### config.mk
export PLATFORM = ihp-sg13g2
export DESIGN_NAME = mcp3002_sampler
export DESIGN_NICKNAME = d
export VERILOG_FILES = /design/src/rtl/ofdm_pkg.sv /design/src/rtl/mcp3002_sampler_tick_gen.sv /design/src/rtl/mcp3002_sampler.sv
export SDC_FILE = /design/constraint.sdc
export NUM_CORES = 1
export LEC_CHECK = 0
export ABC_AREA = 0
export BUFFER_PORTS_ARGS = -buffer_cell sg13g2_buf_2
export CORE_AREA = 30 30 183 110
export CTS_BUF_LIST = sg13g2_buf_16
export CTS_CLUSTER_DIAMETER = 50
export DETAILED_ROUTE_END_ITERATION = 10
export DIE_AREA = 0 0 213 140
export HOLD_SLACK_MARGIN = 0.08
export SETUP_SLACK_MARGIN = 0.02
export SYNTH_ARGS = -nofsm -noshare
export SYNTH_HDL_FRONTEND = slang
export SYNTH_HIERARCHICAL = 1
export SYNTH_SLANG_ARGS = --single-unit
export TNS_END_PERCENT = 50
### constraint.sdc
create_clock -name clk -period 2.5 [get_ports clk]
set_input_delay 0.75 -clock clk [delete_from_list [all_inputs] [get_ports clk]]
set_output_delay 0.75 -clock clk [all_outputs]
set_load 0.01 [all_outputs]
### src/rtl/ofdm_pkg.sv
// Shared definitions for the OFDM receive path: MCP3002 frame geometry,
// command bits and the sampler state encoding.
package ofdm_pkg;

  localparam int unsigned MCP3002_FRAME_BITS = 15;
  localparam int unsigned MCP3002_DATA_BITS  = 10;
  localparam int unsigned MCP3002_NULL_IDX   = 4;

  localparam logic MCP3002_START_BIT = 1'b1;
  localparam logic MCP3002_SGL_BIT   = 1'b1;
  localparam logic MCP3002_MSBF_BIT  = 1'b1;

  typedef enum logic [1:0] {IDLE, SETUP, SHIFT, HOLD} mcp3002_state_t;

  // Command word, MSB first: start, SGL, ODD/SIGN (channel), MSBF.
  function automatic logic mcp3002_cmd_bit(input int unsigned idx, input logic channel);
    case (idx)
      0:       return MCP3002_START_BIT;
      1:       return MCP3002_SGL_BIT;
      2:       return channel;
      3:       return MCP3002_MSBF_BIT;
      default: return 1'b0;
    endcase
  endfunction

endpackage

### src/rtl/mcp3002_sampler_tick_gen.sv
// Free-running period timer: one-cycle tick each time the 0..PERIOD-1
// counter wraps, so the first tick lands PERIOD cycles after reset release.
module tick_gen #(
  parameter int unsigned PERIOD = 1000
) (
  input  logic clk,
  input  logic rst_n,
  output logic tick
);

  localparam int unsigned CW = (PERIOD > 1) ? $clog2(PERIOD) : 1;

  logic [CW-1:0] cnt;
  logic          wrap;

  assign wrap = (cnt == CW'(PERIOD - 1));

  always_ff @(posedge clk or negedge rst_n) begin
    if (!rst_n) begin
      cnt  <= '0;
      tick <= 1'b0;
    end else begin
      tick <= wrap;
      cnt  <= wrap ? '0 : cnt + CW'(1);
    end
  end

endmodule

### src/rtl/mcp3002_sampler.sv
// MCP3002 single-ended sampler: periodic conversion, SPI pin generation and
// 10-bit deserialisation, delivering each sample as a one-cycle valid pulse.
module mcp3002_sampler
  import ofdm_pkg::*;
#(
  parameter int unsigned CLK_FREQ          = 48_000_000,
  parameter int unsigned MCP3002_CLK_FREQ  = 800_000,
  parameter int unsigned ADC_SAMPLING_FREQ = 48_000,
  parameter int unsigned CHANNEL           = 0
) (
  input  logic                         clk,
  input  logic                         rst_n,
  input  logic                         adc_dout,
  output logic                         adc_clk,
  output logic                         adc_din,
  output logic                         adc_cs,
  output logic [MCP3002_DATA_BITS-1:0] sample_data,
  output logic                         sample_valid,
  output logic                         overrun
);

  localparam int unsigned HALF   = CLK_FREQ / (2 * MCP3002_CLK_FREQ);
  localparam int unsigned PERIOD = CLK_FREQ / ADC_SAMPLING_FREQ;
  localparam int unsigned HW     = (HALF > 1) ? $clog2(HALF) : 1;
  localparam int unsigned KW     = $clog2(MCP3002_FRAME_BITS);
  localparam logic        CH_BIT = (CHANNEL != 0);

  mcp3002_state_t state, state_nx;
  logic [HW-1:0]  hcnt, hcnt_nx;
  logic [KW-1:0]  k, k_nx;
  logic           sck_nx, din_nx, cs_nx, valid_nx;
  logic           dout_r;
  logic           tick;
  logic           half_done;
  logic [MCP3002_DATA_BITS-1:0] shreg, shreg_nx, data_nx;

  tick_gen #(.PERIOD(PERIOD)) u_tick (
    .clk   (clk),
    .rst_n (rst_n),
    .tick  (tick)
  );

  assign half_done = (hcnt == HW'(HALF - 1));
  assign overrun   = tick && (state != IDLE);

  always_ff @(posedge clk or negedge rst_n) begin
    if (!rst_n) begin
      state        <= IDLE;
      hcnt         <= '0;
      k            <= '0;
      adc_clk      <= 1'b0;
      adc_din      <= 1'b0;
      adc_cs       <= 1'b1;
      shreg        <= '0;
      sample_data  <= '0;
      sample_valid <= 1'b0;
      dout_r       <= 1'b0;
    end else begin
      state        <= state_nx;
      hcnt         <= hcnt_nx;
      k            <= k_nx;
      adc_clk      <= sck_nx;
      adc_din      <= din_nx;
      adc_cs       <= cs_nx;
      shreg        <= shreg_nx;
      sample_data  <= data_nx;
      sample_valid <= valid_nx;
      dout_r       <= adc_dout;
    end
  end

  always_comb begin
    state_nx = state;
    hcnt_nx  = half_done ? '0 : hcnt + HW'(1);
    k_nx     = k;
    sck_nx   = adc_clk;
    din_nx   = adc_din;
    cs_nx    = adc_cs;
    shreg_nx = shreg;
    data_nx  = sample_data;
    valid_nx = 1'b0;

    case (state)
      IDLE: begin
        hcnt_nx = '0;
        if (tick) begin
          state_nx = SETUP;
          cs_nx    = 1'b0;
          sck_nx   = 1'b0;
          din_nx   = mcp3002_cmd_bit(0, CH_BIT);
        end
      end
      SETUP: begin
        if (half_done) begin
          state_nx = SHIFT;
          k_nx     = '0;
          sck_nx   = 1'b1;
        end
      end
      SHIFT: begin
        // adc_clk itself marks which half of SCK period k is ending.
        if (half_done) begin
          if (adc_clk) begin
            sck_nx = 1'b0;
            din_nx = (k < KW'(3)) ? mcp3002_cmd_bit(32'(k) + 32'd1, CH_BIT) : 1'b0;
          end else if (k == KW'(MCP3002_FRAME_BITS - 1)) begin
            state_nx = HOLD;
            cs_nx    = 1'b1;
            din_nx   = 1'b0;
            data_nx  = shreg;
            valid_nx = 1'b1;
          end else begin
            k_nx   = k + KW'(1);
            sck_nx = 1'b1;
            // Rising entry of k+1 captures B9..B0 for k+1 > null index.
            if (k >= KW'(MCP3002_NULL_IDX))
              shreg_nx = {shreg[MCP3002_DATA_BITS-2:0], dout_r};
          end
        end
      end
      HOLD: begin
        if (half_done) state_nx = IDLE;
      end
    endcase
  end

endmodule

## Word-level counts from Yosys, hierarchy flattened

Index checks and enable logic that the tools add are counted.

- Add/sub/neg operators: 4
- Eq/ne operators: 16
- Reduce and logical (&&, ||, !) cells: 15
- Bitwise operators: 2
- $lt $le $gt $ge: 2
- Mux-type cells: 36

Operators by type and width:

| cell | count |
|---|---|
| 32-bit logical NOT | 1 |
| 1-bit two-way mux | 18 |
| 4-bit two-way mux | 4 |
| 5-bit AND reduction | 3 |
| 2-bit two-way mux | 6 |
| 2-bit != test (second input constant) | 6 |
| 4-bit AND reduction | 3 |
| 10-bit by 1-bit adder with 10-bit output (second input constant) | 1 |
| 10-bit == test (second input constant) | 1 |
| 10-bit two-way mux | 1 |
| 5-bit two-way mux | 2 |
| 2-bit one-hot mux with 4 select lines | 1 |
| 4-bit one-hot mux with 2 select lines | 1 |
| 6-bit AND reduction | 1 |
| 2-bit nonzero test | 3 |
| 4-bit by 1-bit adder with 5-bit output (second input constant) | 1 |
| 5-bit by 1-bit adder with 5-bit output (second input constant) | 1 |
| 5-bit by 1-bit == test with 1-bit output (second input constant) | 1 |
| 5-bit by 2-bit == test with 1-bit output (second input constant) | 1 |
| 5-bit == test (second input constant) | 1 |
| 4-bit by 1-bit adder with 4-bit output (second input constant) | 1 |
| 2-bit == test (second input constant) | 2 |
| 4-bit == test (second input constant) | 1 |
| 4-bit by 3-bit >= comparator with 1-bit output (second input constant) | 1 |
| other kinds (11) | 13 |

- Input port bits: 3
- Output and inout port bits: 15
- Bits in registers: 47

## Depth between registers and ports, before layout

Gate-level depths: netlist of run 1.

- Depth after elaboration: 8
- Depth in mapped cells: 7
- Gate-level depth less buffers: 5

## Modules after synthesis

The synthesis of run 1 kept the hierarchy.

Modules (own cells, without submodules):

| module | cells each | times used | area each (um^2) |
|---|---|---|---|
| mcp3002_sampler | 141 | 1 | 2,939.3 |
| tick_gen | 61 | 1 | 1,054.2 |

## Worst setup path after synthesis of run 1

Ideal clock, no wire load.

- Kind: register -> output
- Start: register state[0]
- End: output port overrun
- Path slack: 1.185 ns
- Cell stages (with the launch flop): 4
- Data arrival time: 0.565 ns
- Data required time: 1.750 ns
- Cells stage by stage: dfrbpq_1 -> buf_1 -> nor2_1 -> nor2b_1

- Longest elaborated chain between the ends: 2

RTL lines:

| item | line | text |
|---|---|---|
| from (decl) | mcp3002_sampler.sv:28 | `mcp3002_state_t state, state_nx;` |
| from (signal assigned) | mcp3002_sampler.sv:59 | `state <= state_nx;` |
| 2-bit nonzero test | mcp3002_sampler.sv:44 | `assign overrun = tick && (state != IDLE);` |
| 1-bit logical AND | mcp3002_sampler.sv:44 |  |
| to (decl) | mcp3002_sampler.sv:19 | `output logic overrun` |

No other way between the ends.

## Worst setup path after layout of run 1

- Start: register hcnt[0]
- End: register shreg[5]

- Longest elaborated chain between the ends: 2

RTL lines:

| item | line | text |
|---|---|---|
| from (decl) | mcp3002_sampler.sv:29 | `logic [HW-1:0] hcnt, hcnt_nx;` |
| from (signal assigned) | mcp3002_sampler.sv:60 | `hcnt <= hcnt_nx;` |
| 5-bit == test | mcp3002_sampler.sv:43 | `assign half_done = (hcnt == HW'(HALF - 1));` |
| 5-bit AND reduction (no source line) | n/a |  |
| to (signal assigned) | mcp3002_sampler.sv:65 | `shreg <= shreg_nx;` |
| to (decl) | mcp3002_sampler.sv:35 | `logic [MCP3002_DATA_BITS-1:0] shreg, shreg_nx, data_nx;` |

No other way between the ends.
A chain may end at the register's enable or synchronous reset.

==> flow_metrics.py, run 1 <==
metrics = {
    "cells_and_area": {
        "n_fill_cell": 755,
        "final_common_cell": "dfrbpq_1",
        "syn2layout_area_growth_pct": 14.22,
        "drive_above_1_share": 0.1261,
        "final_cell_mix": "dfrbpq_1 (47), mux2_1 (21), buf_1 (19)",
        "fin_nets": 242,
        "antennaDiodeCount": 0,
        "fin_util": 0.3765,
        "finalNonFillerCells": 238,
        "fin_area_um2": 4561,
    },
    "detailed_routing": {
        "drt-initial-drc-count": 40,
        "avgRoutedWirePerCell_um": 27.06,
        "avgViaCountPerCell": 6.517,
        "vias": 1551,
        "first_pass_iters": 4,
        "antenna_left": 0,
        "drc": 0,
        "postRouteWirelength_mm": 6.440,
    },
    "yosys": {
        "synthCells": 202,
        "ys_warn_count": 4,
        "netlist_area_um2": 3993,
        "yosys_register_bits": 47,
        "syn_avg_cell_area_um2": 19.77,
        "synth_top_area_cell": "dfrbpq_1",
        "synthTopCellsByArea": "dfrbpq_1 (58%), mux2_1 (9.5%), o21ai_1 (3.4%)",
        "synth_fp_nets": 205,
        "ys_seq_area_frac": 0.5766,
        "synth-main-ff-cell": "dfrbpq_1",
        "synth.top_cell.area_share": 0.5766,
        "yosysUniqueCellTypes": 31,
    },
    "floorplan": {
        "die_h_um": 140,
        "initial_core_util": 0.3296,
        "die_w_um": 213,
        "ioPinCount": 18,
        "dieArea_um2": 29820,
        "coreArea_um2": 12120,
        "well_tap_count": 0,
        "rows": 21,
    },
    "worst_setup_path": {
        "worstSetupStartpoint": "hcnt[0]",
        "reg2reg_from": "hcnt[0]",
        "critPathKind": "reg -> reg",
        "arrival_ns": 1.75,
        "required_ns": 2.54,
        "crit_path_max_fanout": 7,
        "cp-end-kind": "register",
        "cp-start-kind": "register",
    },
    "clock_tree": {
        "postCtsHoldBufs": 0,
        "numCtsBuffers": 9,
        "cts_setup_buffers": 0,
        "cts_root_buf": "buf_16",
        "cts.sink_count": 47,
        "cts_tree": "done",
        "cts_buffer_depth": 2,
        "h-tree-depth": 3,
        "clkTransAtPathRegs_ns": 0.02,
        "clock_latency_ns": 0.16,
        "cts_resized": 0,
    },
    "grt": {
        "grt_max_degree": 9,
        "grt_antenna_before_repair": 0,
        "overflow": 0,
        "use_metal2": 0.06367,
        "first_global_vias": 1687,
        "metal4_usage": 0,
        "grtUsageTotal": 0.03042,
        "grt_pass1_wl_mm": 10.07,
        "busiest_layer": "Metal2",
        "grtUsagemetal3": 0.05832,
    },
    "placed_design": {
        "placed_cell_area_um2": 4148,
        "hpwl_mm": 4.827,
        "place_inst": 228,
        "place_ws_ns": 0.7975,
        "globalplace.congestion": 0.4738,
        "portBuffers": 17,
    },
    "pwr": {
        "irDropWorstVdd_mv": 2.305,
        "p_leak_nw": 495.9,
        "p_per_area_nw_per_um2": 389.1,
    },
    "min_path": {
        "min_from": "u_tick/cnt[2]",
        "hp-class": "reg -> reg",
    },
    "timing": {
        "fmax_mhz": 583.8,
        "setup_viol": 0,
        "rsz0062_at_grt": "no",
        "min_period_ns": 1.713,
        "setup_tns_ns": 0,
        "worst-slew-pin-transition_ns": 0.4624,
        "drv_fanout": 0,
        "hold_viol": 0,
        "worst_slack_ns": 0.7870,
        "finalClockSkew_ns": 0.003749,
        "report.final.slew_viol_count": 0,
        "fin_crit_sh": 0.6852,
        "relSlewSlack": 0.8156,
    },
    "job": {
        "cap_violations": 0,
    },
    "status": {
        "status": "complete, no violations",
    },
}
[kinds of logic after synthesis]
group                     count (synthesis)  share of synthesized area
and+or+nand+nor                          79                     0.1826
buffers and inverters                    16                    0.04271
xor gates and xnor gates                  7                    0.02544
DFF                                      47                     0.5766
AOI/OAI and AO/OA                        32                    0.07722
muxes                                    21                    0.09541
[worst max-delay path, cell delays in order (launching register included)]
cell and delay [ns]:
dfrbpq_1 0.22, nand3_1 0.18, nand2b_1 0.15, buf_1 0.16, nor2_2 0.11, nand4_1 0.37, buf_1 0.24, mux2_1 0.17
[synth_stat cells, types with 5 or more instances]
cell      number
nand2_1       15
nor3_1         9
nor2_1         8
nand3_1       13
o21ai_1       15
dfrbpq_1      47
a21oi_1       12
inv_1          6
nor2b_1       11
mux2_1        21
nand4_1        5
[cell type report]
class                      count  area (um2)  area share
timing repair buffer          36       292.1     0.06404
multi-input combinational    139        1520      0.3333
clock buffer                   9       408.2     0.08950
clock inverter                 1       5.443    0.001193
inverter                       6       32.66    0.007160
sequential                    47        2302      0.5048
[path summary, 6_finish.rpt]
| kind | depth (start not counted) | slack [ns] | to |
|---|---|---|---|
| min | 1 | 0.28 | u_tick/cnt[2] |
| min in group asynchronous | 1 | 0.83 | u_tick/cnt[0] |
| max in group asynchronous | 3 | 1.16 | shreg[3] |
| max reg2reg | 7 | 0.79 | shreg[5] |
| max | 7 | 0.79 | shreg[5] |
| min reg2reg | 1 | 0.28 | u_tick/cnt[2] |
[sequential cells by signal (all words and copies together), names as in the netlist]
register / count
sample_data: 10
adc_cs: 1
state: 2
adc_clk: 1
hcnt: 5
sample_valid: 1
adc_din: 1
u_tick/tick: 1
k: 4
u_tick/cnt: 10
dout_r: 1
shreg: 10
[power breakdown]
group | internal [W] | switching [W] | total (W)
Sequential | 0.00101 | 0.000000166 | 0.00101
Clock | 0.000524 | 0.000225 | 0.000749
Combinational | 0.00000290 | 0.0000103 | 0.0000132
Total | 0.00154 | 0.000235 | 0.00177
[metrics by stage]
stage	power (W)	hold slack (ns)
2_1_floorplan	0.001021	0.2566
4_1_cts	0.001785	0.2839
5_1_grt	0.001809	0.3031
3_5_place_dp	0.001034	0.2775
6_report	0.001775	0.2796
3_3_place_gp	0.001034	0.2688
[metal layers]
metal | wire, um | up-vias
Metal4 | 79 | 0
Metal3 | 3370 | 23
Metal5 | 0 | -
Metal1 | - | 817
Metal2 | 2989 | 711
Note: power is estimated with default switching activity, not from simulation.
==> run 2: changes to the inputs <==
Clock period 2.5 ns to 1.7 ns, I/O delays scaled along.
==> run 2 against run 1 <==
- sequential power rose by 48%
- highest routed layer unchanged
- sequential cell count did not move
- critical path depth is 1 lower
- die area is the same
- hold slack improved by 0.0033 ns
- sequential share of layout area down 0.32 points
- non-clock buffer count rose by 3
- final cell count up 1.3%
- critical path type unchanged
- largest cell class unchanged
==> flow_metrics.py, run 2 (synthesized netlist as in run 1, its figures left out) <==
metrics = {
    "status": {
        "status": "complete, no violations",
    },
    "timing": {
        "setup_viol": 0,
        "fin_crit_sh": 0.7800,
        "fmax_mhz": 754.2,
        "hold_viol": 0,
        "min_period_ns": 1.326,
        "rsz0062_at_grt": "no",
        "setup_tns_ns": 0,
        "report.final.slew_viol_count": 0,
        "worst_slack_ns": 0.3741,
        "relSlewSlack": 0.8800,
        "drv_fanout": 0,
        "finalClockSkew_ns": 0.004383,
        "worst-slew-pin-transition_ns": 0.3008,
    },
    "grt": {
        "use_metal2": 0.06087,
        "grtUsageTotal": 0.02926,
        "overflow": 0,
        "grt_pass1_wl_mm": 9.842,
        "grtUsagemetal3": 0.05636,
        "metal4_usage": 0,
        "grt_antenna_before_repair": 0,
        "grt_max_degree": 9,
        "first_global_vias": 1625,
        "busiest_layer": "Metal2",
    },
    "clock_tree": {
        "h-tree-depth": 3,
        "cts_resized": 0,
        "postCtsHoldBufs": 0,
        "numCtsBuffers": 9,
        "cts_root_buf": "buf_16",
        "cts_buffer_depth": 2,
        "cts.sink_count": 47,
        "clkTransAtPathRegs_ns": 0.02,
        "cts_tree": "done",
        "clock_latency_ns": 0.16,
        "cts_setup_buffers": 0,
    },
    "detailed_routing": {
        "drc": 0,
        "first_pass_iters": 6,
        "vias": 1531,
        "metal3_length_mm": 3.201,
        "drt-initial-drc-count": 42,
        "antenna_left": 0,
        "avgViaCountPerCell": 6.353,
        "avgRoutedWirePerCell_um": 25.84,
        "wl_metal2_mm": 3.002,
        "metal4_length_um": 23,
        "postRouteWirelength_mm": 6.227,
    },
    "cells_and_area": {
        "fin_nets": 245,
        "fin_area_um2": 4590,
        "fin_util": 0.3789,
        "syn2layout_area_growth_pct": 14.95,
        "final_common_cell": "dfrbpq_1",
        "antennaDiodeCount": 0,
        "final_cell_mix": "dfrbpq_1 (47), mux2_1 (21), buf_2 (21)",
        "drive_above_1_share": 0.1411,
        "n_fill_cell": 743,
        "largest_registers": "sample_data x10, shreg x10, u_tick/cnt x10",
        "multi_input_area_um2": 1520,
        "regArea_um2": 2302,
    },
    "placed_design": {
        "portBuffers": 17,
        "hpwl_mm": 4.729,
        "placed_cell_area_um2": 4177,
        "place_ws_ns": 0.3822,
        "globalplace.congestion": 0.4758,
    },
    "floorplan": {
        "dieArea_um2": 29820,
        "coreArea_um2": 12120,
        "initial_core_util": 0.3296,
        "well_tap_count": 0,
        "die_h_um": 140,
        "ioPinCount": 18,
        "rows": 21,
        "die_w_um": 213,
    },
    "worst_setup_path": {
        "cp-start-kind": "register",
        "required_ns": 1.74,
        "reg2reg_from": "hcnt[0]",
        "arrival_ns": 1.37,
        "regToRegSetupSlack_ns": 0.37,
        "cp-end-kind": "register",
        "critPathKind": "reg -> reg",
        "r2r-end": "shreg[5]",
        "worstSetupStartpoint": "hcnt[0]",
        "r2r_cells": 6,
        "crit_path_max_fanout": 7,
    },
    "min_path": {
        "hp-class": "reg -> reg",
        "min_from": "u_tick/cnt[2]",
        "whs_path_depth": 1,
        "hold_path_end": "u_tick/cnt[2]",
    },
    "pwr": {
        "p_leak_nw": 498.4,
        "irDropWorstVdd_mv": 4.941,
        "p_per_area_nw_per_um2": 568.2,
    },
    "job": {
        "cap_violations": 0,
    },
}
run 2: changes by cell type in the layout (fill, tap and decap cells not counted):
cell,before,now
buf_2,17,21
buf_1,19,18
run 2: power by group:
| part | internal [W] | switching [W] |
|---|---|---|
| clock | 0.000770 | 0.000327 |
| sequential | 0.00149 | 0.000000143 |
| combinational | 0.00000529 | 0.0000155 |
| total | 0.00226 | 0.000343 |
run 2: how the worst max path moves through the flow:
stage	slack, ns	endpoint	cells after the start
after floorplan	0.52	sample_data[0]	6
after global placement	0.42	shreg[3]	6
after detailed placement	0.38	shreg[5]	6
after CTS	0.36	overrun	4
after global routing	0.25	shreg[2]	6
final	0.37	shreg[5]	6
run 2: cell type report:
class | instances | area share
inverter | 6 | 0.007115
clock buffer | 9 | 0.08893
timing repair buffer | 39 | 0.06996
multi-input combinational | 139 | 0.3312
sequential | 47 | 0.5016
clock inverter | 1 | 0.001186
run 2: routing by layer:
metal / up-vias / share of wire
Metal5: - / 0
Metal4: 0 / 0.0037
Metal3: 9 / 0.51
Metal2: 697 / 0.48
Metal1: 825 / -
run 2: per-stage QoR:
step | total power [W] | hold slack, ns | std cells
floorplan | 0.001502 | 0.2566 | 202
global placement | 0.001522 | 0.2683 | 231
detailed placement | 0.001522 | 0.2755 | 231
CTS | 0.002628 | 0.2817 | 241
global route | 0.002664 | 0.3051 | 241
finish | 0.002608 | 0.2830 | 241
run 2: worst max-delay path, cell delays in order (launching register included):
cell      delay (ns)
dfrbpq_1        0.22
nand3_1         0.16
nand2b_1        0.17
nor2_2          0.13
nand4_1         0.14
buf_1           0.21
mux2_1          0.18
==> run 3: changes to the inputs <==
Settings changed: ABC_AREA 0 to 1.
Clock period 1.7 ns to 1.3 ns, I/O delays scaled along.
==> run 3 against run 2 <==
- hold slack barely moved
- final area rose by 1.5%
- via count rose by 14%
- routed wire length is 5.2% higher
- clock power grew 30%
- critical path depth decreased by 3
- sequential cell count did not move
- sequential share of layout area decreased by 0.76 points
- global-route usage is 0.16 points higher
- largest cell class unchanged
- critical endpoint is now overrun
- die area is the same
- area after synthesis rose by 0.77%
- final cell count grew 23%
==> flow_metrics.py, run 3 <==
metrics = {
    "grt": {
        "grt_antenna_before_repair": 0,
        "overflow": 0,
        "grt_max_degree": 9,
        "use_metal2": 0.05910,
        "metal4_usage": 0.0002948,
        "first_global_vias": 1806,
        "grtUsagemetal3": 0.06328,
        "grt_pass1_wl_mm": 10.41,
        "busiest_layer": "Metal3",
        "grtUsageTotal": 0.03088,
    },
    "yosys": {
        "synthTopCellsByArea": "dfrbpq_1 (57%), nand2_1 (13%), nand3_1 (5.4%)",
        "syn_avg_cell_area_um2": 15.60,
        "netlist_area_um2": 4024,
        "yosys_register_bits": 47,
        "synthCells": 258,
        "synth_common_cells": "nand2_1 (72), dfrbpq_1 (47), inv_1 (29)",
        "ys_seq_area_frac": 0.5721,
        "synth.top_cell.area_share": 0.5721,
        "yosysUniqueCellTypes": 21,
        "yosysMostFrequentCell": "nand2_1",
        "ys_warn_count": 4,
        "synth_top_area_cell": "dfrbpq_1",
        "synth-main-ff-cell": "dfrbpq_1",
        "synth_fp_nets": 261,
    },
    "worst_setup_path": {
        "required_ns": 0.91,
        "cp-end-kind": "primary output",
        "r2r_cells": 7,
        "arrival_ns": 0.75,
        "regToRegSetupSlack_ns": 0.16,
        "reg2reg_from": "state[1]",
        "crit_path_max_fanout": 6,
        "cp-start-kind": "register",
        "r2r-end": "sample_data[7]",
        "critPathKind": "reg -> out",
    },
    "clock_tree": {
        "cts_setup_buffers": 0,
        "cts_buffer_depth": 2,
        "cts_tree": "done",
        "clkTransAtPathRegs_ns": 0.02,
        "cts.sink_count": 47,
        "h-tree-depth": 3,
        "numCtsBuffers": 9,
        "cts_resized": 0,
        "postCtsHoldBufs": 0,
        "cts_root_buf": "buf_16",
        "clock_latency_ns": 0.16,
    },
    "cells_and_area": {
        "fin_nets": 300,
        "final_cell_mix": "nand2_1 (72), dfrbpq_1 (47), inv_1 (30)",
        "antennaDiodeCount": 0,
        "fin_area_um2": 4661,
        "largest_registers": "sample_data x10, shreg x10, u_tick/cnt x10",
        "final_common_cell": "nand2_1",
        "syn2layout_area_growth_pct": 15.82,
        "drive_above_1_share": 0.1622,
    },
    "detailed_routing": {
        "drc": 0,
        "first_pass_iters": 4,
        "postRouteWirelength_mm": 6.550,
        "drt-initial-drc-count": 43,
        "avgViaCountPerCell": 5.882,
        "vias": 1741,
        "avgRoutedWirePerCell_um": 22.13,
        "antenna_left": 0,
    },
    "timing": {
        "min_period_ns": 1.139,
        "hold_viol": 0,
        "fin_crit_sh": 0.8758,
        "worst-slew-pin-transition_ns": 0.2320,
        "relSlewSlack": 0.9075,
        "drv_fanout": 0,
        "report.final.slew_viol_count": 0,
        "fmax_mhz": 878.3,
        "rsz0062_at_grt": "no",
        "setup_viol": 0,
        "setup_tns_ns": 0,
        "finalClockSkew_ns": 0.002845,
    },
    "status": {
        "status": "complete, no violations",
    },
    "floorplan": {
        "well_tap_count": 0,
        "coreArea_um2": 12120,
        "ioPinCount": 18,
        "die_w_um": 213,
        "die_h_um": 140,
        "dieArea_um2": 29820,
        "rows": 21,
        "initial_core_util": 0.3321,
    },
    "placed_design": {
        "placed_cell_area_um2": 4248,
        "globalplace.congestion": 0.4828,
        "portBuffers": 17,
        "hpwl_mm": 5.108,
    },
    "pwr": {
        "power_w": 0.003410,
        "irDropWorstVdd_mv": 8.128,
        "p_leak_nw": 488.6,
        "p_per_area_nw_per_um2": 731.5,
    },
    "job": {
        "cap_violations": 0,
    },
    "min_path": {
        "hold_path_end": "sample_data[0]",
        "whs_path_depth": 2,
        "hp-class": "reg -> reg",
        "min_from": "sample_data[0]",
    },
}
==> run 3: cell types whose count changed after synthesis, moves of 4 or more <==
cell     before  now
nand2_1      15   72
buf_1         4    0
nand2_2       1    5
nor2_1        8   27
mux2_1       21    0
nor2_2        1    5
a21oi_1      12    4
nor2b_1      11    3
nand3_1      13   24
xnor2_1       4    0
inv_1         6   29
==> run 3: how the worst max path moves through the flow <==
stage | end | from | cells after the start
6_report | overrun | state[1] | 3
2_1_floorplan | u_tick/cnt[9] | u_tick/cnt[0] | 5
3_5_place_dp | sample_data[7] | state[1] | 7
5_1_grt | sample_data[7] | state[1] | 7
3_3_place_gp | sample_data[7] | state[1] | 7
4_1_cts | overrun | state[0] | 3
==> run 3: cell families (layout without fill, tap and decap cells) <==
kind of cell           count (synthesis)  after routing  share of synthesized area
flip-flops                            47             47                     0.5721
AO/OA/AOI/OAI                         16             16                    0.03607
AND/OR/NAND/NOR                      160            160                     0.3309
XOR/XNOR                               1              1                   0.003607
buffers and inverters                 34             72                    0.05726
==> run 3: per-layer routing <==
layer | vias up | routed length (um)
Metal5 | - | 0
Metal4 | 0 | 105
Metal3 | 28 | 3535
Metal2 | 786 | 2910
Metal1 | 927 | -
==> run 3: final cells by class <==
class | instances | area, um2
inverter | 30 | 168.7
sequential | 47 | 2302
clock buffer | 9 | 408.2
clock inverter | 1 | 5.443
timing repair buffer | 32 | 284.9
fill | 755 | 7455
multi-input combinational | 177 | 1491
==> run 3: report_power, final <==
part / switching, W / internal (W) / total [W]
Combinational: 0.0000202 / 0.00000898 / 0.0000292
Sequential: 0.000000410 / 0.00195 / 0.00195
Clock: 0.000425 / 0.00101 / 0.00143
Total: 0.000445 / 0.00296 / 0.00341
==> run 3: critical path, stage by stage (launching register included) <==
cell and delay (ns):
dfrbpq_1 0.23, nor2_1 0.20, nor2_1 0.07, buf_2 0.09
==> run 3: through the flow <==
step / utilization / cells / hold WS (ns) / worst slack [ns]
2_1_floorplan: - / 258 / 0.2589 / 0.4410
3_3_place_gp: 0.3500 / 285 / 0.2724 / 0.2303
3_5_place_dp: 0.3506 / 286 / 0.2801 / 0.1635
4_1_cts: 0.3847 / 296 / 0.2883 / 0.1318
5_1_grt: 0.3847 / 296 / 0.2945 / 0.05142
6_report: 0.3847 / 296 / 0.2830 / 0.1615
